### src/rtl/d_mem_arbiter_if.sv
// d_mem_arbiter_if: requester and memory signals of the data-memory arbiter.
// slave is the arbiter side, master is the requester/memory side.
interface d_mem_arbiter_if #(
    parameter int ADDR_WIDTH = 32,
    parameter int DATA_WIDTH = 32
);
    logic                  m0_req;
    logic                  m0_we;
    logic [ADDR_WIDTH-1:0] m0_addr;
    logic [DATA_WIDTH-1:0] m0_wdata;
    logic                  m0_gnt;
    logic                  m0_err;
    logic                  m0_rvalid;
    logic [DATA_WIDTH-1:0] m0_rdata;

    logic                  m1_req;
    logic                  m1_we;
    logic [ADDR_WIDTH-1:0] m1_addr;
    logic [DATA_WIDTH-1:0] m1_wdata;
    logic                  m1_gnt;
    logic                  m1_err;
    logic                  m1_rvalid;
    logic [DATA_WIDTH-1:0] m1_rdata;

    logic                  mem_read;
    logic                  mem_write;
    logic [ADDR_WIDTH-1:0] mem_addr;
    logic [DATA_WIDTH-1:0] mem_wdata;
    logic [DATA_WIDTH-1:0] mem_rdata;
    logic                  busy;

    modport slave (
        input  m0_req, m0_we, m0_addr, m0_wdata,
        input  m1_req, m1_we, m1_addr, m1_wdata,
        input  mem_rdata,
        output m0_gnt, m0_err, m0_rvalid, m0_rdata,
        output m1_gnt, m1_err, m1_rvalid, m1_rdata,
        output mem_read, mem_write, mem_addr, mem_wdata, busy
    );

    modport master (
        output m0_req, m0_we, m0_addr, m0_wdata,
        output m1_req, m1_we, m1_addr, m1_wdata,
        output mem_rdata,
        input  m0_gnt, m0_err, m0_rvalid, m0_rdata,
        input  m1_gnt, m1_err, m1_rvalid, m1_rdata,
        input  mem_read, mem_write, mem_addr, mem_wdata, busy
    );
endinterface

### src/rtl/d_mem_arbiter.sv
// d_mem_arbiter: two-port round-robin arbiter/sequencer for the data memory.
// Define DMEM_ARB_FIXED_PRIO_EN for fixed priority (port 0 wins contention).
module d_mem_arbiter #(
    parameter int          ADDR_WIDTH = 32,
    parameter int          DATA_WIDTH = 32,
    parameter logic [31:0] BASE_ADDR  = 32'h0001_0000,
    parameter int          MEM_DEPTH  = 1024
) (
    input logic            clk,
    input logic            reset,
    d_mem_arbiter_if.slave bus
);
    // One extra bit so the window end cannot wrap at the top of the space.
    localparam logic [ADDR_WIDTH:0] WIN_LO = (ADDR_WIDTH+1)'(BASE_ADDR);
    localparam logic [ADDR_WIDTH:0] WIN_HI =
        WIN_LO + ((ADDR_WIDTH+1)'(MEM_DEPTH) << 2);

    typedef enum logic [1:0] {
        IDLE,
        ISSUE,
        RESP
    } state_t;

    state_t                state_q;
    state_t                state_d;
    logic                  win_q;
    logic                  we_q;
    logic                  err_q;
    logic [ADDR_WIDTH-1:0] addr_q;
    logic [DATA_WIDTH-1:0] wdata_q;

    logic                  any_req;
    logic                  win;
    logic                  sel_we;
    logic [ADDR_WIDTH-1:0] sel_addr;
    logic [DATA_WIDTH-1:0] sel_wdata;
    logic [ADDR_WIDTH:0]   sel_ext;
    logic                  sel_err;

`ifndef DMEM_ARB_FIXED_PRIO_EN
    logic                  last_q;
`endif

    // Pick the winner among current requests and classify its address.
    always_comb begin
        any_req = bus.m0_req | bus.m1_req;
`ifdef DMEM_ARB_FIXED_PRIO_EN
        win = ~bus.m0_req;
`else
        if (bus.m0_req & bus.m1_req) begin
            win = ~last_q;
        end else begin
            win = bus.m1_req;
        end
`endif
        sel_we    = win ? bus.m1_we    : bus.m0_we;
        sel_addr  = win ? bus.m1_addr  : bus.m0_addr;
        sel_wdata = win ? bus.m1_wdata : bus.m0_wdata;
        sel_ext   = {1'b0, sel_addr};
        sel_err   = (sel_ext < WIN_LO) | (sel_ext >= WIN_HI) |
                    (sel_addr[1:0] != 2'b00);
    end

    // State register.
    always_ff @(posedge clk or posedge reset) begin
        if (reset) begin
            state_q <= IDLE;
        end else begin
            state_q <= state_d;
        end
    end

    // Next-state: read goes through RESP, write returns straight to IDLE.
    always_comb begin
        state_d = state_q;
        unique case (state_q)
            IDLE:    if (any_req) state_d = ISSUE;
            ISSUE:   state_d = we_q ? IDLE : RESP;
            RESP:    state_d = IDLE;
            default: state_d = IDLE;
        endcase
    end

    // Capture the winning request when leaving IDLE.
    always_ff @(posedge clk or posedge reset) begin
        if (reset) begin
            win_q   <= 1'b0;
            we_q    <= 1'b0;
            err_q   <= 1'b0;
            addr_q  <= '0;
            wdata_q <= '0;
        end else if (state_q == IDLE && any_req) begin
            win_q   <= win;
            we_q    <= sel_we;
            err_q   <= sel_err;
            addr_q  <= sel_addr;
            wdata_q <= sel_wdata;
        end
    end

`ifndef DMEM_ARB_FIXED_PRIO_EN
    // Remember the last granted port for round-robin fairness.
    always_ff @(posedge clk or posedge reset) begin
        if (reset) begin
            last_q <= 1'b1;
        end else if (state_q == IDLE && any_req) begin
            last_q <= win;
        end
    end
`endif

    // Drive grants, memory strobes and read responses from the state.
    always_comb begin
        bus.m0_gnt    = 1'b0;
        bus.m0_err    = 1'b0;
        bus.m0_rvalid = 1'b0;
        bus.m0_rdata  = '0;
        bus.m1_gnt    = 1'b0;
        bus.m1_err    = 1'b0;
        bus.m1_rvalid = 1'b0;
        bus.m1_rdata  = '0;
        bus.mem_read  = 1'b0;
        bus.mem_write = 1'b0;
        bus.mem_addr  = addr_q;
        bus.mem_wdata = wdata_q;
        bus.busy      = (state_q != IDLE);
        if (state_q == ISSUE) begin
            bus.m0_gnt    = ~win_q;
            bus.m0_err    = ~win_q & err_q;
            bus.m1_gnt    = win_q;
            bus.m1_err    = win_q & err_q;
            bus.mem_read  = ~we_q & ~err_q;
            bus.mem_write = we_q & ~err_q;
        end
        if (state_q == RESP) begin
            bus.m0_rvalid = ~win_q;
            bus.m1_rvalid = win_q;
            if (!err_q) begin
                if (win_q) bus.m1_rdata = bus.mem_rdata;
                else       bus.m0_rdata = bus.mem_rdata;
            end
        end
    end
endmodule

### src/flat_wrapper.sv
// flat-port wrapper written by rule: the top's interface ports become plain ports
module d_mem_arbiter_flat 
#(
    parameter int          ADDR_WIDTH = 32,
    parameter int          DATA_WIDTH = 32,
    parameter logic [31:0] BASE_ADDR  = 32'h0001_0000,
    parameter int          MEM_DEPTH  = 1024
)
  (clk, reset, bus_m0_req, bus_m0_we, bus_m0_addr, bus_m0_wdata, bus_m1_req, bus_m1_we, bus_m1_addr, bus_m1_wdata, bus_mem_rdata, bus_m0_gnt, bus_m0_err, bus_m0_rvalid, bus_m0_rdata, bus_m1_gnt, bus_m1_err, bus_m1_rvalid, bus_m1_rdata, bus_mem_read, bus_mem_write, bus_mem_addr, bus_mem_wdata, bus_busy);
  d_mem_arbiter_if #(.ADDR_WIDTH(ADDR_WIDTH), .DATA_WIDTH(DATA_WIDTH)) bus_i ();
  input logic clk;
  input logic reset;
  input wire logic [$bits(bus_i.m0_req)-1:0] bus_m0_req;
  input wire logic [$bits(bus_i.m0_we)-1:0] bus_m0_we;
  input wire logic [$bits(bus_i.m0_addr)-1:0] bus_m0_addr;
  input wire logic [$bits(bus_i.m0_wdata)-1:0] bus_m0_wdata;
  input wire logic [$bits(bus_i.m1_req)-1:0] bus_m1_req;
  input wire logic [$bits(bus_i.m1_we)-1:0] bus_m1_we;
  input wire logic [$bits(bus_i.m1_addr)-1:0] bus_m1_addr;
  input wire logic [$bits(bus_i.m1_wdata)-1:0] bus_m1_wdata;
  input wire logic [$bits(bus_i.mem_rdata)-1:0] bus_mem_rdata;
  output wire logic [$bits(bus_i.m0_gnt)-1:0] bus_m0_gnt;
  output wire logic [$bits(bus_i.m0_err)-1:0] bus_m0_err;
  output wire logic [$bits(bus_i.m0_rvalid)-1:0] bus_m0_rvalid;
  output wire logic [$bits(bus_i.m0_rdata)-1:0] bus_m0_rdata;
  output wire logic [$bits(bus_i.m1_gnt)-1:0] bus_m1_gnt;
  output wire logic [$bits(bus_i.m1_err)-1:0] bus_m1_err;
  output wire logic [$bits(bus_i.m1_rvalid)-1:0] bus_m1_rvalid;
  output wire logic [$bits(bus_i.m1_rdata)-1:0] bus_m1_rdata;
  output wire logic [$bits(bus_i.mem_read)-1:0] bus_mem_read;
  output wire logic [$bits(bus_i.mem_write)-1:0] bus_mem_write;
  output wire logic [$bits(bus_i.mem_addr)-1:0] bus_mem_addr;
  output wire logic [$bits(bus_i.mem_wdata)-1:0] bus_mem_wdata;
  output wire logic [$bits(bus_i.busy)-1:0] bus_busy;
  assign bus_i.m0_req = bus_m0_req;
  assign bus_i.m0_we = bus_m0_we;
  assign bus_i.m0_addr = bus_m0_addr;
  assign bus_i.m0_wdata = bus_m0_wdata;
  assign bus_i.m1_req = bus_m1_req;
  assign bus_i.m1_we = bus_m1_we;
  assign bus_i.m1_addr = bus_m1_addr;
  assign bus_i.m1_wdata = bus_m1_wdata;
  assign bus_i.mem_rdata = bus_mem_rdata;
  assign bus_m0_gnt = bus_i.m0_gnt;
  assign bus_m0_err = bus_i.m0_err;
  assign bus_m0_rvalid = bus_i.m0_rvalid;
  assign bus_m0_rdata = bus_i.m0_rdata;
  assign bus_m1_gnt = bus_i.m1_gnt;
  assign bus_m1_err = bus_i.m1_err;
  assign bus_m1_rvalid = bus_i.m1_rvalid;
  assign bus_m1_rdata = bus_i.m1_rdata;
  assign bus_mem_read = bus_i.mem_read;
  assign bus_mem_write = bus_i.mem_write;
  assign bus_mem_addr = bus_i.mem_addr;
  assign bus_mem_wdata = bus_i.mem_wdata;
  assign bus_busy = bus_i.busy;
  d_mem_arbiter #(.ADDR_WIDTH(ADDR_WIDTH), .DATA_WIDTH(DATA_WIDTH), .BASE_ADDR(BASE_ADDR), .MEM_DEPTH(MEM_DEPTH)) u_core (.clk(clk), .reset(reset), .bus(bus_i));
endmodule
### config.mk
export PLATFORM = ihp-sg13g2
export DESIGN_NAME = d_mem_arbiter_flat
export DESIGN_NICKNAME = d
export VERILOG_FILES = /design/src/rtl/d_mem_arbiter_if.sv /design/src/rtl/d_mem_arbiter.sv /design/src/flat_wrapper.sv
export SDC_FILE = /design/constraint.sdc
export NUM_CORES = 1
export LEC_CHECK = 0
export ABC_AREA = 0
export BUFFER_PORTS_ARGS = -buffer_cell sg13g2_buf_4
export CORE_MARGIN = 18
export CORE_UTILIZATION = 45
export CTS_CLUSTER_SIZE = 7
export DETAILED_ROUTE_END_ITERATION = 6
export PLACE_DENSITY = 0.83
export SYNTH_ARGS = -nofsm -noshare
export SYNTH_HDL_FRONTEND = slang
export SYNTH_SLANG_ARGS = --single-unit
### constraint.sdc
create_clock -name clk -period 1.9 [get_ports clk]
set_input_delay 0.285 -clock clk [delete_from_list [all_inputs] [get_ports clk]]
set_output_delay 0.285 -clock clk [all_outputs]
set_load 0.03 [all_outputs]
### ihp-sg13g2_excerpts/config.mk
# Some lines of ihp-sg13g2/config.mk
# The design's config.mk overrides what is set with ?=.
export DONT_USE_CELLS += \
sg13g2_lgcp_1 \
sg13g2_sighold \
sg13g2_slgcp_1 \
sg13g2_dfrbp_2
export CORE_MARGIN ?= 17.5
export PLACE_DENSITY ?= 0.65
export MIN_ROUTING_LAYER    ?= Metal2
export MAX_ROUTING_LAYER    ?= Metal5
### ihp-sg13g2_excerpts/tech.lef
# Some lines of ihp-sg13g2/lef/sg13g2_tech.lef
LAYER Metal1
  TYPE ROUTING ;
  DIRECTION HORIZONTAL ;
  PITCH 0.42 ;
  WIDTH 0.16 ;
END Metal1
LAYER Metal2
  TYPE ROUTING ;
  DIRECTION VERTICAL ;
  PITCH 0.48 ;
  WIDTH 0.20 ;
END Metal2
LAYER Metal3
  TYPE ROUTING ;
  DIRECTION HORIZONTAL ;
  PITCH 0.42 ;
  WIDTH 0.20 ;
END Metal3
LAYER Metal4
  TYPE ROUTING ;
  DIRECTION VERTICAL ;
  PITCH 0.48 ;
  WIDTH 0.20 ;
END Metal4
LAYER Metal5
  TYPE ROUTING ;
  DIRECTION HORIZONTAL ;
  PITCH 0.42 ;
  WIDTH 0.20 ;
END Metal5
# Some lines of ihp-sg13g2/lef/sg13g2_stdcell.lef
SITE CoreSite
  CLASS CORE ;
  SIZE 0.48 BY 3.78 ;
END CoreSite
### ihp-sg13g2_excerpts/setRC.tcl
# Some lines of ihp-sg13g2/setRC.tcl
# kohm/um and pF/um, for estimates until the routed wires are extracted.
set_layer_rc -layer Metal2 -resistance 2.53519E-03 -capacitance 1.69121E-04
set_layer_rc -layer Metal3 -resistance 1.54329E-03 -capacitance 1.82832E-04
set_layer_rc -layer Metal4 -resistance 6.31424E-04 -capacitance 1.66454E-04
set_layer_rc -layer Metal5 -resistance 6.84051E-04 -capacitance 8.57431E-05
set_wire_rc -signal -resistance 2.07259E-03 -capacitance 1.73072E-04
set_wire_rc -clock -resistance 2.48603E-03 -capacitance 1.44812E-04
### ihp-sg13g2_excerpts/cells.lib
/* Parts of the Liberty data used for synthesis and timing (excerpt, values as in the source). It
   holds, for a selection of cell families, the type with the most total area after synthesis (run
   1). Some cells of the worst setup path after synthesis (run 1) are included. Delay tables are
   given for some arcs of that path, cut to the rows and columns near its slews and loads.
   Everything else is left out. */
/* ihp-sg13g2/lib/sg13g2_stdcell_typ_1p20V_25C.lib */
library (sg13g2_stdcell_typ_1p20V_25C) {
  delay_model : table_lookup;
  capacitive_load_unit (1,pf);
  leakage_power_unit : "1pW";
  time_unit : "1ns";
  voltage_unit : "1V";
  nom_temperature : 25;
  nom_voltage : 1.2;
  operating_conditions (sg13g2_stdcell_typ_1p20V_25C) {
    process : 1;
    temperature : 25;
    voltage : 1.2;
  }
  lu_table_template (TIMING_DELAY_7x7ds1) {
    variable_1 : input_net_transition;
    variable_2 : total_output_net_capacitance;
  }
  cell (sg13g2_buf_1) {
    area : 7.2576;
    pin (X) {
      direction : "output";
      function : "A";
      max_capacitance : 0.3;
      timing () {
        related_pin : "A";
        timing_sense : positive_unate;
        timing_type : combinational;
        cell_fall (TIMING_DELAY_7x7ds1) {
          index_1 ("0.0966, 0.174");
          index_2 ("0.0234, 0.039");
          values ( \
            "0.142136, 0.177085", \
            "0.163464, 0.198522" \
          );
        }
      }
    }
    pin (A) {
      direction : "input";
      capacitance : 0.00226339;
    }
  }
  cell (sg13g2_buf_4) {
    area : 14.5152;
    cell_leakage_power : 337.354;
    pin (X) {
      direction : "output";
      function : "A";
      max_capacitance : 1.2;
    }
    pin (A) {
      direction : "input";
      capacitance : 0.00370215;
    }
  }
  cell (sg13g2_dfrbpq_1) {
    area : 48.9888;
    cell_leakage_power : 510.516;
    pin (Q) {
      direction : "output";
      function : "IQ";
      max_capacitance : 0.3;
      timing () {
        related_pin : "CLK";
        timing_sense : non_unate;
        timing_type : rising_edge;
        cell_rise (TIMING_DELAY_7x7ds1) {
          index_1 ("0.0186, 0.0966");
          index_2 ("0.001, 0.0234, 0.039");
          values ( \
            "0.156312, 0.221556, 0.264872", \
            "0.193883, 0.259702, 0.303134" \
          );
        }
      }
    }
    pin (CLK) {
      direction : "input";
      capacitance : 0.00276968;
    }
    pin (D) {
      direction : "input";
      capacitance : 0.00141962;
    }
    pin (RESET_B) {
      direction : "input";
      capacitance : 0.00508666;
    }
    ff (IQ,IQN) {
      clear : "RESET_B'";
      clocked_on : "CLK";
      next_state : "D";
    }
  }
  cell (sg13g2_mux2_1) {
    area : 18.144;
    cell_leakage_power : 246.339;
    pin (X) {
      direction : "output";
      function : "(!S*A0)+(S*A1)";
      max_capacitance : 0.3;
    }
    pin (A0) {
      direction : "input";
      capacitance : 0.00278055;
    }
    pin (A1) {
      direction : "input";
      capacitance : 0.00288461;
    }
    pin (S) {
      direction : "input";
      capacitance : 0.00505031;
    }
  }
  cell (sg13g2_nand2_1) {
    area : 7.2576;
    pin (Y) {
      direction : "output";
      function : "!(A*B)";
      max_capacitance : 0.3;
      timing () {
        related_pin : "B";
        timing_sense : negative_unate;
        timing_type : combinational;
        cell_fall (TIMING_DELAY_7x7ds1) {
          index_1 ("0.0186, 0.0966, 0.174");
          index_2 ("0.001, 0.0234");
          values ( \
            "0.0350609, 0.128175", \
            "0.0596944, 0.16506", \
            "0.0739712, 0.196359" \
          );
        }
      }
    }
    pin (A) {
      direction : "input";
      capacitance : 0.00288593;
    }
    pin (B) {
      direction : "input";
      capacitance : 0.00297812;
    }
  }
  cell (sg13g2_nand2b_1) {
    area : 9.072;
    cell_leakage_power : 128.618;
    pin (Y) {
      direction : "output";
      function : "!(!A_N*B)";
      max_capacitance : 0.3;
    }
    pin (A_N) {
      direction : "input";
      capacitance : 0.00224218;
    }
    pin (B) {
      direction : "input";
      capacitance : 0.00302537;
    }
  }
  cell (sg13g2_nor2_1) {
    area : 7.2576;
    cell_leakage_power : 82.9235;
    pin (Y) {
      direction : "output";
      function : "!(A+B)";
      max_capacitance : 0.3;
      timing () {
        related_pin : "A";
        timing_sense : negative_unate;
        timing_type : combinational;
        cell_rise (TIMING_DELAY_7x7ds1) {
          index_1 ("0.0966, 0.174");
          index_2 ("0.0234, 0.039, 0.0648");
          values ( \
            "0.20404, 0.294121, 0.442904", \
            "0.231196, 0.322426, 0.471306" \
          );
        }
      }
    }
    pin (A) {
      direction : "input";
      capacitance : 0.00304068;
    }
    pin (B) {
      direction : "input";
      capacitance : 0.00291906;
    }
  }
  cell (sg13g2_nor2b_1) {
    area : 9.072;
    pin (Y) {
      direction : "output";
      function : "!(A+!B_N)";
      max_capacitance : 0.3;
      timing () {
        related_pin : "B_N";
        timing_sense : positive_unate;
        timing_type : combinational;
        cell_rise (TIMING_DELAY_7x7ds1) {
          index_1 ("0.0186, 0.0966, 0.174");
          index_2 ("0.001, 0.0234");
          values ( \
            "0.0718906, 0.203199", \
            "0.105429, 0.236985", \
            "0.126989, 0.258726" \
          );
        }
      }
    }
    pin (A) {
      direction : "input";
      capacitance : 0.00292348;
    }
    pin (B_N) {
      direction : "input";
      capacitance : 0.00226593;
    }
  }
}
The excerpt's cells in the synthesized netlist (run 1)

Instances and area:

| cell type                     | count | area (sq um) |
|---|---|---|
| dfrbpq_1                      | 70    | 3,429.2 |
| mux2_1                        | 127   | 2,304.3 |
| nor2_1                        | 74    | 537.1 |
| nand2b_1                      | 33    | 299.4 |
| buf_4                         | 10    | 145.2 |
| buf_1                         | 10    | 72.6 |
| nand2_1                       | 5     | 36.3 |
| nor2b_1                       | 1     | 9.1 |
| types not in the excerpt (14) | 42    | 513.4 |
| total                         | 372   | 7,346.5 |

Cell delays on the worst setup path before layout (run 1)

OpenSTA, ideal clock, no wires.

Path kind: register -> output
Launch clock arrival: 0.0000 ns

Arc by arc:

| cell type | pins     | transitions  | input slew (ns) | load capacitance (pF) | arc delay (ns) | arrival at the output (ns) |
|---|---|---|---|---|---|---|
| dfrbpq_1  | CLK to Q | rise to rise | 0.0000          | 0.0069                | 0.1646         | 0.1646 |
| nor2b_1   | B_N to Y | rise to rise | 0.0399          | 0.0062                | 0.1115         | 0.2760 |
| nand2_1   | B to Y   | rise to fall | 0.0722          | 0.0159                | 0.1196         | 0.3956 |
| buf_1     | A to X   | fall to fall | 0.1033          | 0.0307                | 0.1603         | 0.5559 |
| nor2_1    | A to Y   | fall to rise | 0.1021          | 0.0300                | 0.2441         | 0.8000 |

Data arrival time: 0.8000 ns
Required time: 1.6150 ns
Path slack: 0.8150 ns

==> metrics.txt, run 1 <==
clk_skew=4.74 ps; cts repair resizes=0; crit-path cells=nor2b_1 > nand2_1 > buf_1 > buf_1 > nor2_1 > buf_4; Worst Max-Slew Pin Slew=247 ps; FP Rows=33; Slowest-stage cell, CP=nand2_1; final antenna-violating net count=0; Synth Register Bits=70; Die Wd=164 microns; area leader, netlist=dfrbpq_1; Total Routed Length=22.6 mm; Placer Congestion=0.613; dpl hpwl=19.8 mm; LEAKAGE=368 nW; max cap viols=0; clk slew on worst S/H paths=30 ps; Worst Path Arrival=1440 ps; VDD IR max=0.00722 V; synth top area cells=dfrbpq_1 (47%), mux2_1 (31%), nor2_1 (7.3%); die area=0.0268 sq mm; CP Class=flop to output pin; Worst-Skew Late Latency=330 ps; die height=164 microns; Initial Util=46.3%; share of layout cells above drive strength 1=44.9%; Tmin final=1720 ps; Top cell by count, worst path=buf_1; top-count cell post-synth=mux2_1; Cell Pwr Density=621 mW/mm^2; Pins Over Slew Limit=0; H-Tree Depth=4; First-pass DRT Iterations=4; synth unique cells=22; Startpoint Class=flop; Vias/cell=5.18; worst path required time=1620 ps; multi-input combinational cell area=0.00348 sq mm; DRC Markers=0; Layout Nets=882; outcome=complete, but fails checks; Root Buffer=buf_4; Ys Warns=1; slew margin rel.=90.2%; antenna violations before repair=0; fillcell total=644; Core ar.=0.0159 sq mm; DP Area=0.0117 sq mm; post-route design area=0.0121 sq mm; n_diodes=0; WL per Instance=31.2 microns; tap cells=0; Fmax=0.581 GHz; Yosys top cell area share=46.7%; failing checks=max-fanout violations; Setup TNS=0 ps; Congestion Overflow GR=0; cts hold-fix bufs=0; global-route wire length before repair=32.2 mm; Top Ports=303; CTS tree=built; Num Clock Sinks=70; area of the mapped netlist=0.00735 sq mm; Layout Area Growth over Synthesis=65.3%; clock tree buffer depth=2; vias after detailed routing=3,750; max-fanout violation count=1; CP endpoint kind=output pin; syn nets=538; # setup viols final=0; CTS Buf Count=17; Port-buffer cells=302; DR iter-0 viols=182; period utilization=90.6%; ys flop type=dfrbpq_1; CP bufs+invs=3; sequential cell area fraction in the yosys report=46.7%; critical-path maximum fanout=8; Post-Synthesis Cells=372; worst min path class=primary input to flop; vias in the first global route=4,234; GR Util All Layers=11.2%; Setup Buffers After CTS=0; hold slack final=182 ps; Syn Area/Cell=19.7 sq um; slowest cell delay on critical path=200 ps; overall power=7.54 mW; Final Hold Vio Count=0; RSZ-0062 raised after global routing=no; Crit path max-delay family=buffers and inverters; most frequent cells after synthesis=mux2_1 (127), nor2_1 (74), dfrbpq_1 (70); register area=0.00343 sq mm; pin count of the biggest net entering global routing=17
## final timing paths
check                                  start                  endpoint  slack, ps  cells past startpoint
min                          bus_m0_addr[16]   u_core.bus.mem_addr[16]        180                      3
min reg2reg                      u_core.we_q         u_core.state_q[1]        280                      1
max                        u_core.state_q[1]           bus_m1_rdata[3]        180                      6
max in group asynchronous              reset    u_core.bus.mem_addr[2]       1040                      4
max reg2reg                    u_core.last_q  u_core.bus.mem_wdata[16]        530                      6
min in group asynchronous              reset   u_core.bus.mem_wdata[4]        340                      2
## cells in the final DEF, fill, tap and decap left out
| master | netlist | final |
|---|---|---|
| inv_1 | 7 | 17 |
| and2_1 | 3 | 3 |
| nor2_2 | 1 | 1 |
| buf_8 | 1 | 16 |
| a22oi_1 | 1 | 1 |
| buf_4 | 10 | 303 |
| nand2b_2 | 1 | 1 |
| nor3_1 | 2 | 2 |
| or2_1 | 1 | 1 |
| dfrbpq_1 | 70 | 70 |
| nor4_1 | 10 | 10 |
| nor2_1 | 74 | 74 |
| nand4_1 | 4 | 4 |
| o21ai_1 | 2 | 2 |
| mux2_1 | 127 | 127 |
| nand2_1 | 5 | 5 |
| buf_2 | 2 | 4 |
| a21oi_1 | 4 | 4 |
| nand2b_1 | 33 | 33 |
| buf_1 | 10 | 45 |
| nor2b_1 | 1 | 1 |
## tightest hold or removal path: cells and delay by family
kind | cells | cell delay [ps]
buf+inv | 1 | 60
compound gates | 2 | 130
## power by group
| part | internal [mW] | total [mW] | switching (mW) |
|---|---|---|---|
| clock | 0.649 | 1.06 | 0.408 |
| sequential | 3.01 | 3.29 | 0.282 |
| combinational | 1.68 | 3.19 | 1.51 |
| total | 5.34 | 7.54 | 2.20 |
## metrics by stage
stage	worst slack (ps)	utilization [%]	instances
finish	178	76.5	724
global route	41.6	76.5	724
CTS	152	76.5	724
detailed placement	461	73.7	697
global placement	504	73.7	697
floorplan	186	-	372
## sequential cells by signal (all words and copies together), names as in the netlist
signal and flops:
u_core.bus.mem_addr 32, u_core.bus.mem_wdata 32, u_core.err_q 1, u_core.last_q 1
u_core.state_q 2, u_core.we_q 1, u_core.win_q 1
## area by class of cell
cell class | instances | share of cell area (%)
inverters | 7 | 0.314
flip-flops and latches | 70 | 28.2
clock buffers | 17 | 3.23
clock inverters | 10 | 0.448
repair buffers | 351 | 39.1
multi-input cells | 269 | 28.7
## routing by layer
| metal | routed length, microns | vias to the layer above | track usage [%] |
|---|---|---|---|
| Metal5 | 0 | - | 0 |
| Metal3 | 11100 | 29 | 19.3 |
| Metal2 | 11300 | 1692 | 26.1 |
| Metal1 | - | 2029 | - |
| Metal4 | 177 | 0 | 0 |
## cells by family after synthesis
family,count (synthesis),share of synthesized area (%)
AND/OR/NAND/NOR,135,15.2
buffers and inverters,33,5.90
AO/OA/AOI/OAI,7,0.889
multiplexers,127,31.4
flip-flops,70,46.7
Note: power is estimated with default switching activity, not from simulation.
==> run 2, diff against run 1 <==
==> constraint.sdc (replaced) <==
create_clock -name clk -period 2.1 [get_ports clk]
set_input_delay 0.315 -clock clk [delete_from_list [all_inputs] [get_ports clk]]
set_output_delay 0.315 -clock clk [all_outputs]
set_load 0.03 [all_outputs]
==> metrics.txt, run 2 (synthesis results as in run 1) <==
Layout Nets=882 (unchanged); Cell Pwr Density=566 mW/mm^2 (was 621 mW/mm^2); Die Wd=164 microns (unchanged); LEAKAGE=356 nW (was 368 nW); failing checks=max-fanout violations (unchanged); critical-path maximum fanout=8 (unchanged); max cap viols=0 (unchanged); Total Routed Length=23.4 mm (was 22.6 mm); n_diodes=0 (unchanged); Pint=4.83 mW (was 5.34 mW); Port-buffer cells=302 (unchanged); vias after detailed routing=3,808 (was 3,750); clk slew on worst S/H paths=30 ps (about the same); Top Ports=303 (unchanged); share of layout cells above drive strength 1=44.5% (was 44.9%); Metal4 wire len=127 microns (was 177 microns); Clock Power Share=13.8% (was 14.0%); vias in the first global route=4,308 (was 4,234); clk_skew=4.48 ps (was 4.74 ps); Layout Area Growth over Synthesis=65.4% (was 65.3%); DR iter-0 viols=131 (was 182); net switching power figure=2.05 mW (was 2.20 mW); clock tree buffer depth=2 (unchanged); switching part of the total=29.8% (was 29.2%); global-route wire length before repair=33.6 mm (was 32.2 mm); overall power=6.88 mW (was 7.54 mW); CP endpoint kind=output pin (unchanged); RSZ-0062 raised after global routing=no (unchanged); DP Worst Slack=670 ps (was 461 ps); First-pass DRT Iterations=4 (unchanged); Initial Util=46.3% (unchanged); final antenna-violating net count=0 (unchanged); Pins Over Slew Limit=0 (unchanged); commonest non-fill, non-tap cells in the layout=buf_4 (303), mux2_1 (127), nor2_1 (74) (unchanged); Final Hold Vio Count=0 (unchanged); dpl hpwl=20.6 mm (was 19.8 mm); tap cells=0 (unchanged); Congestion Overflow GR=0 (unchanged); VDD IR max=0.00694 V (was 0.00722 V); die area=0.0268 sq mm (unchanged); Fmax=0.573 GHz; Startpoint Class=flop (unchanged); final worst slack=355 ps (was 178 ps); CP Class=flop to output pin (unchanged); # setup viols final=0 (unchanged); Vias/cell=5.26 (was 5.18); CTS tree=built (unchanged); Root Buffer=buf_4 (unchanged); Core ar.=0.0159 sq mm (unchanged); Setup Buffers After CTS=0 (unchanged); die height=164 microns (unchanged); H-Tree Depth=4 (unchanged); commonest non-fill, non-tap cell in the layout=buf_4 (unchanged); Worst-Skew Late Latency=330 ps (about the same); Tmin final=1750 ps; slew margin rel.=89.4% (was 90.2%); Worst Max-Slew Pin Slew=266 ps (was 247 ps); outcome=complete, but fails checks (unchanged); pin count of the biggest net entering global routing=17 (unchanged); antenna violations before repair=0 (unchanged); combinational group share of total power=42.9% (was 42.4%); WL per Instance=32.4 microns (was 31.2 microns); Metal2 wire length=11.8 mm (was 11.3 mm); Num Clock Sinks=70 (unchanged); max-fanout violation count=1 (unchanged); Setup TNS=0 ps (unchanged); fillcell total=675 (was 644); Worst Path Arrival=1430 ps (was 1440 ps); GR Util All Layers=11.6% (was 11.2%); Metal3 wire len=11.5 mm (was 11.1 mm); worst path required time=1780 ps (was 1620 ps); period utilization=83.1%; CTS Buf Count=17 (unchanged); Placer Congestion=0.613 (unchanged); worst min path class=primary input to flop (unchanged); DRC Markers=0 (unchanged); Seq pwr share=43.4% (was 43.6%); cts repair resizes=0 (unchanged); FP Rows=33 (unchanged); cts hold-fix bufs=0 (unchanged)
-- run 2: routing by layer --
layer   part of all wire [%]  up-vias  track usage [%]
Metal1                     -     2029                -
Metal2                    50     1743             27.0
Metal3                    49       34             20.0
Metal4                  0.54        2           0.0344
Metal5                  0.28        -            0.121
-- run 2: metrics by stage --
stage                     hold slack (ps)  std cells  utilization (%)  cell area, sq um
after detailed placement              262        697             73.8             11700
after floorplan                       245        372                -              7350
after global routing                  218        724             76.6             12200
final                                 227        724             76.6             12200
after global placement                265        697             73.8             11700
after CTS                             225        724             76.6             12200
-- run 2: final cells by class --
cell class	count	area (sq um)	area share (%)
flip-flops and latches	70	3430	28.2
clock inverters	10	54.4	0.448
inverters	7	38.1	0.314
clock buffers	17	392	3.22
repair buffers	351	4760	39.1
multi-input cells	269	3480	28.7
-- run 2: critical path: stages, from the launching register on --
cell	delay (ps)
dfrbpq_1	190
nor2b_1	130
nand2_1	190
buf_1	190
buf_1	180
nor2_1	100
buf_4	130
-- run 2: final timing paths --
kind | start | endpoint | slack [ps] | cells after the start
max | u_core.state_q[1] | bus_m1_rdata[11] | 350 | 6
min | bus_m0_addr[16] | u_core.bus.mem_addr[16] | 230 | 3
max reg2reg | u_core.state_q[0] | u_core.bus.mem_addr[2] | 790 | 5
min reg2reg | u_core.we_q | u_core.state_q[1] | 280 | 1
max in group asynchronous | reset | u_core.bus.mem_wdata[21] | 1210 | 4
min in group asynchronous | reset | u_core.bus.mem_wdata[8] | 350 | 2
-- run 2: power by group through the flow --
stage	logic, mW	registers, mW	clock network, mW
detailed placement	2.96	2.99	0
finish	2.95	2.98	0.946
CTS	2.96	2.99	0.959
global placement	2.89	2.98	0
global route	3.10	3.04	1.02
floorplan	1.20	3.48	0
==> run 3, diff against run 2 <==
--- a/config.mk
+++ b/config.mk
@@ -5,13 +5,13 @@
 export SDC_FILE = /design/constraint.sdc
 export NUM_CORES = 1
 export LEC_CHECK = 0
-export ABC_AREA = 0
+export ABC_AREA = 1
 export BUFFER_PORTS_ARGS = -buffer_cell sg13g2_buf_4
 export CORE_MARGIN = 18
-export CORE_UTILIZATION = 45
+export CORE_UTILIZATION = 40
 export CTS_CLUSTER_SIZE = 7
 export DETAILED_ROUTE_END_ITERATION = 6
-export PLACE_DENSITY = 0.83
+export PLACE_DENSITY = 0.78
 export SYNTH_ARGS = -nofsm -noshare
 export SYNTH_HDL_FRONTEND = slang
 export SYNTH_SLANG_ARGS = --single-unit
==> constraint.sdc (replaced) <==
create_clock -name clk -period 1.6 [get_ports clk]
set_input_delay 0.24 -clock clk [delete_from_list [all_inputs] [get_ports clk]]
set_output_delay 0.24 -clock clk [all_outputs]
set_load 0.03 [all_outputs]
==> metrics.txt, run 3 <==
Synth Register Bits=70 (unchanged); Non-Filler Instances=885 (was 724); failing checks=max-fanout violations (unchanged); area leader, netlist=dfrbpq_1 (unchanged); slowest cell delay on critical path=190 ps (about the same); Post-Synthesis Cells=523 (was 372); Pins Over Slew Limit=0 (unchanged); global-route wire length before repair=35.2 mm (was 33.6 mm); commonest non-fill, non-tap cell in the layout=buf_4 (unchanged); dpl cells=857 (was 697); crit-path cells=inv_1 > nor3_2 > inv_2 > buf_4 > buf_4 > nor3_1 > buf_4 (was nor2b_1 > nand2_1 > buf_1 > buf_1 > nor2_1 > buf_4); vias in the first global route=4,786 (was 4,308); period utilization=95.2%; Total Routed Length=24.3 mm (was 23.4 mm); antenna violations before repair=0 (unchanged); Initial Util=40.9% (was 46.3%); LEAKAGE=455 nW (was 356 nW); outcome=complete, but fails checks (unchanged); Worst-Skew Late Latency=330 ps (about the same); Slowest-stage cell, CP=dfrbpq_1 (unchanged); Crit path max-delay family=buffers and inverters (unchanged); DRC Markers=0 (unchanged); Cell Pwr Density=704 mW/mm^2 (was 566 mW/mm^2); Die Wd=171 microns (was 164 microns); Port-buffer cells=302 (unchanged); ys flop type=dfrbpq_1 (unchanged); H-Tree Depth=4 (unchanged); dpl hpwl=21.0 mm (was 20.6 mm); Syn Area/Cell=13.9 sq um (was 19.7 sq um); Vias/cell=5.26 (about the same); post-route design area=0.0123 sq mm (was 0.0122 sq mm); tap cells=0 (unchanged); Congestion Overflow GR=0 (unchanged); Worst Max-Slew Pin Slew=233 ps (was 266 ps); cts hold-fix bufs=0 (unchanged); VDD IR max=0.0110 V (was 0.00694 V); critical-path maximum fanout=7 (was 8); worst path required time=1360 ps (was 1780 ps); Placer Congestion=0.590 (was 0.613); Layout Nets=1,043 (was 882); clk_skew=4.76 ps (was 4.48 ps); First-pass DRT Iterations=4 (unchanged); CP Class=flop to output pin (unchanged); DP Area=0.0117 sq mm (about the same); top-count cell post-synth=nand2_1 (was mux2_1); CTS tree=built (unchanged); Fmax=0.656 GHz; Startpoint Class=flop (unchanged); synth top area cells=dfrbpq_1 (47%), nand2_1 (10%), nor3_1 (8.7%) (was dfrbpq_1 (47%), mux2_1 (31%), nor2_1 (7.3%)); clock tree buffer depth=2 (unchanged); Root Buffer=buf_4 (unchanged); # setup viols final=0 (unchanged); Final Hold Vio Count=0 (unchanged); CP endpoint kind=output pin (unchanged); synth unique cells=23 (was 22); n_diodes=0 (unchanged); worst min path class=primary input to flop (unchanged); vias after detailed routing=4,652 (was 3,808); Yosys top cell area share=47.1% (was 46.7%); syn nets=689 (was 538); CP bufs+invs=5 (was 3); area of the mapped netlist=0.00728 sq mm (was 0.00735 sq mm); CTS Buf Count=17 (unchanged); GR Util All Layers=10.9% (was 11.6%); Worst Path Arrival=1280 ps (was 1430 ps); Layout Area Growth over Synthesis=69.5% (was 65.4%); slew margin rel.=90.7% (was 89.4%); pin count of the biggest net entering global routing=17 (unchanged); worst flop-to-flop path startpoint=u_core.state_q[0] (unchanged); Num Clock Sinks=70 (unchanged); most frequent cells after synthesis=nand2_1 (103), inv_1 (82), dfrbpq_1 (70), nor3_1 (70), nand3_1 (32) (was mux2_1 (127), nor2_1 (74), dfrbpq_1 (70)); Critical Path Start=u_core.state_q[1] (unchanged); commonest non-fill, non-tap cells in the layout=buf_4 (306), nand2_1 (103), inv_1 (88) (was buf_4 (303), mux2_1 (127), nor2_1 (74)); Worst Hold Launch=bus_m0_wdata[5] (was bus_m0_addr[16]); Tmin final=1520 ps; Ys Warns=1 (unchanged); fillcell total=878 (was 675); max cap viols=0 (unchanged); final antenna-violating net count=0 (unchanged); RSZ-0062 raised after global routing=yes (was no); FP Rows=35 (was 33); Core ar.=0.0178 sq mm (was 0.0159 sq mm); share of layout cells above drive strength 1=41.6% (was 44.5%); DR iter-0 viols=227 (was 131); Top Ports=303 (unchanged); max-fanout violation count=1 (unchanged); Top cell by count, worst path=buf_4 (was buf_1); die height=171 microns (was 164 microns); clk slew on worst S/H paths=30 ps (about the same); die area=0.0292 sq mm (was 0.0268 sq mm); WL per Instance=27.5 microns (was 32.4 microns); sequential cell area fraction in the yosys report=47.1% (was 46.7%)
run 3: cell types whose count changed after synthesis, moves of 18 or more:
cell / delta
nand3_1: +32
mux2_1: -120
nor2_1: -48
a22oi_1: +19
o21ai_1: +26
inv_1: +75
nand2_1: +98
nor3_1: +68
nand2b_1: -18
run 3: per-stage QoR:
| step | setup slack, ps | utilization, % | power [mW] | hold slack, ps | TNS, ps |
|---|---|---|---|---|---|
| 2_1_floorplan | 124 | - | 5.77 | 259 | 0 |
| 3_5_place_dp | 195 | 65.9 | 7.39 | 300 | 0 |
| 4_1_cts | 4.95 | 68.5 | 8.70 | 74.3 | 0 |
| 6_report | 76.0 | 69.4 | 8.68 | 87.8 | 0 |
| 3_3_place_gp | 246 | 65.9 | 7.31 | 288 | 0 |
| 5_1_grt | -10.5 | 69.4 | 9.14 | 64.9 | -19.4 |
run 3: final cells by class:
cell class | instances | area (sq um) | area share [%]
clock inverters | 10 | 54.4 | 0.441
inverters | 84 | 472 | 3.82
repair buffers | 373 | 4950 | 40.1
multi-input cells | 331 | 3040 | 24.6
flip-flops and latches | 70 | 3430 | 27.8
clock buffers | 17 | 392 | 3.18
run 3: per-layer routing:
layer,up-vias,global-route usage (%),wire [microns],share of wire (%)
Metal4,0,0.0313,508,2.1
Metal2,2120,26.7,12600,52
Metal1,2440,-,-,-
Metal3,92,17.7,11200,46
Metal5,-,0,0,0
run 3: final timing paths:
path | to | depth (start not counted) | slack [ps]
setup / recovery | bus_m0_rdata[8] | 7 | 80
hold / removal | u_core.bus.mem_wdata[5] | 3 | 90
setup reg to reg | u_core.err_q | 9 | 280
hold reg to reg | u_core.bus.mem_addr[29] | 2 | 310
max in group asynchronous | u_core.bus.mem_addr[25] | 4 | 970
min in group asynchronous | u_core.bus.mem_addr[11] | 2 | 140
run 3: timing repair:
| item | in CTS | in global routing |
|---|---|---|
| setup endpoints to repair | 45 | 47 |
| setup buffers | 0 | 1 |
| pin swaps | 0 | 2 |
| gates resized for setup | 7 | 25 |
run 3: power by group:
part / total [mW] / switching [mW] / internal (mW)
Sequential: 3.84 / 0.323 / 3.52
Combinational: 3.56 / 2.03 / 1.54
Clock: 1.28 / 0.505 / 0.770
Total: 8.68 / 2.85 / 5.83
run 3: worst min-delay path, stage by stage:
cell,delay [ps]
buf_4,60
inv_1,30
o21ai_1,50
run 3: cell families (layout without fill, tap and decap cells):
| kind of cell | Yosys count | count (layout) | share of synthesized area [%] |
|---|---|---|---|
| compound gates | 66 | 66 | 8.86 |
| buf+inv | 122 | 484 | 12.9 |
| flops | 70 | 70 | 47.1 |
| mux | 8 | 8 | 2.02 |
| simple gates | 257 | 257 | 29.1 |
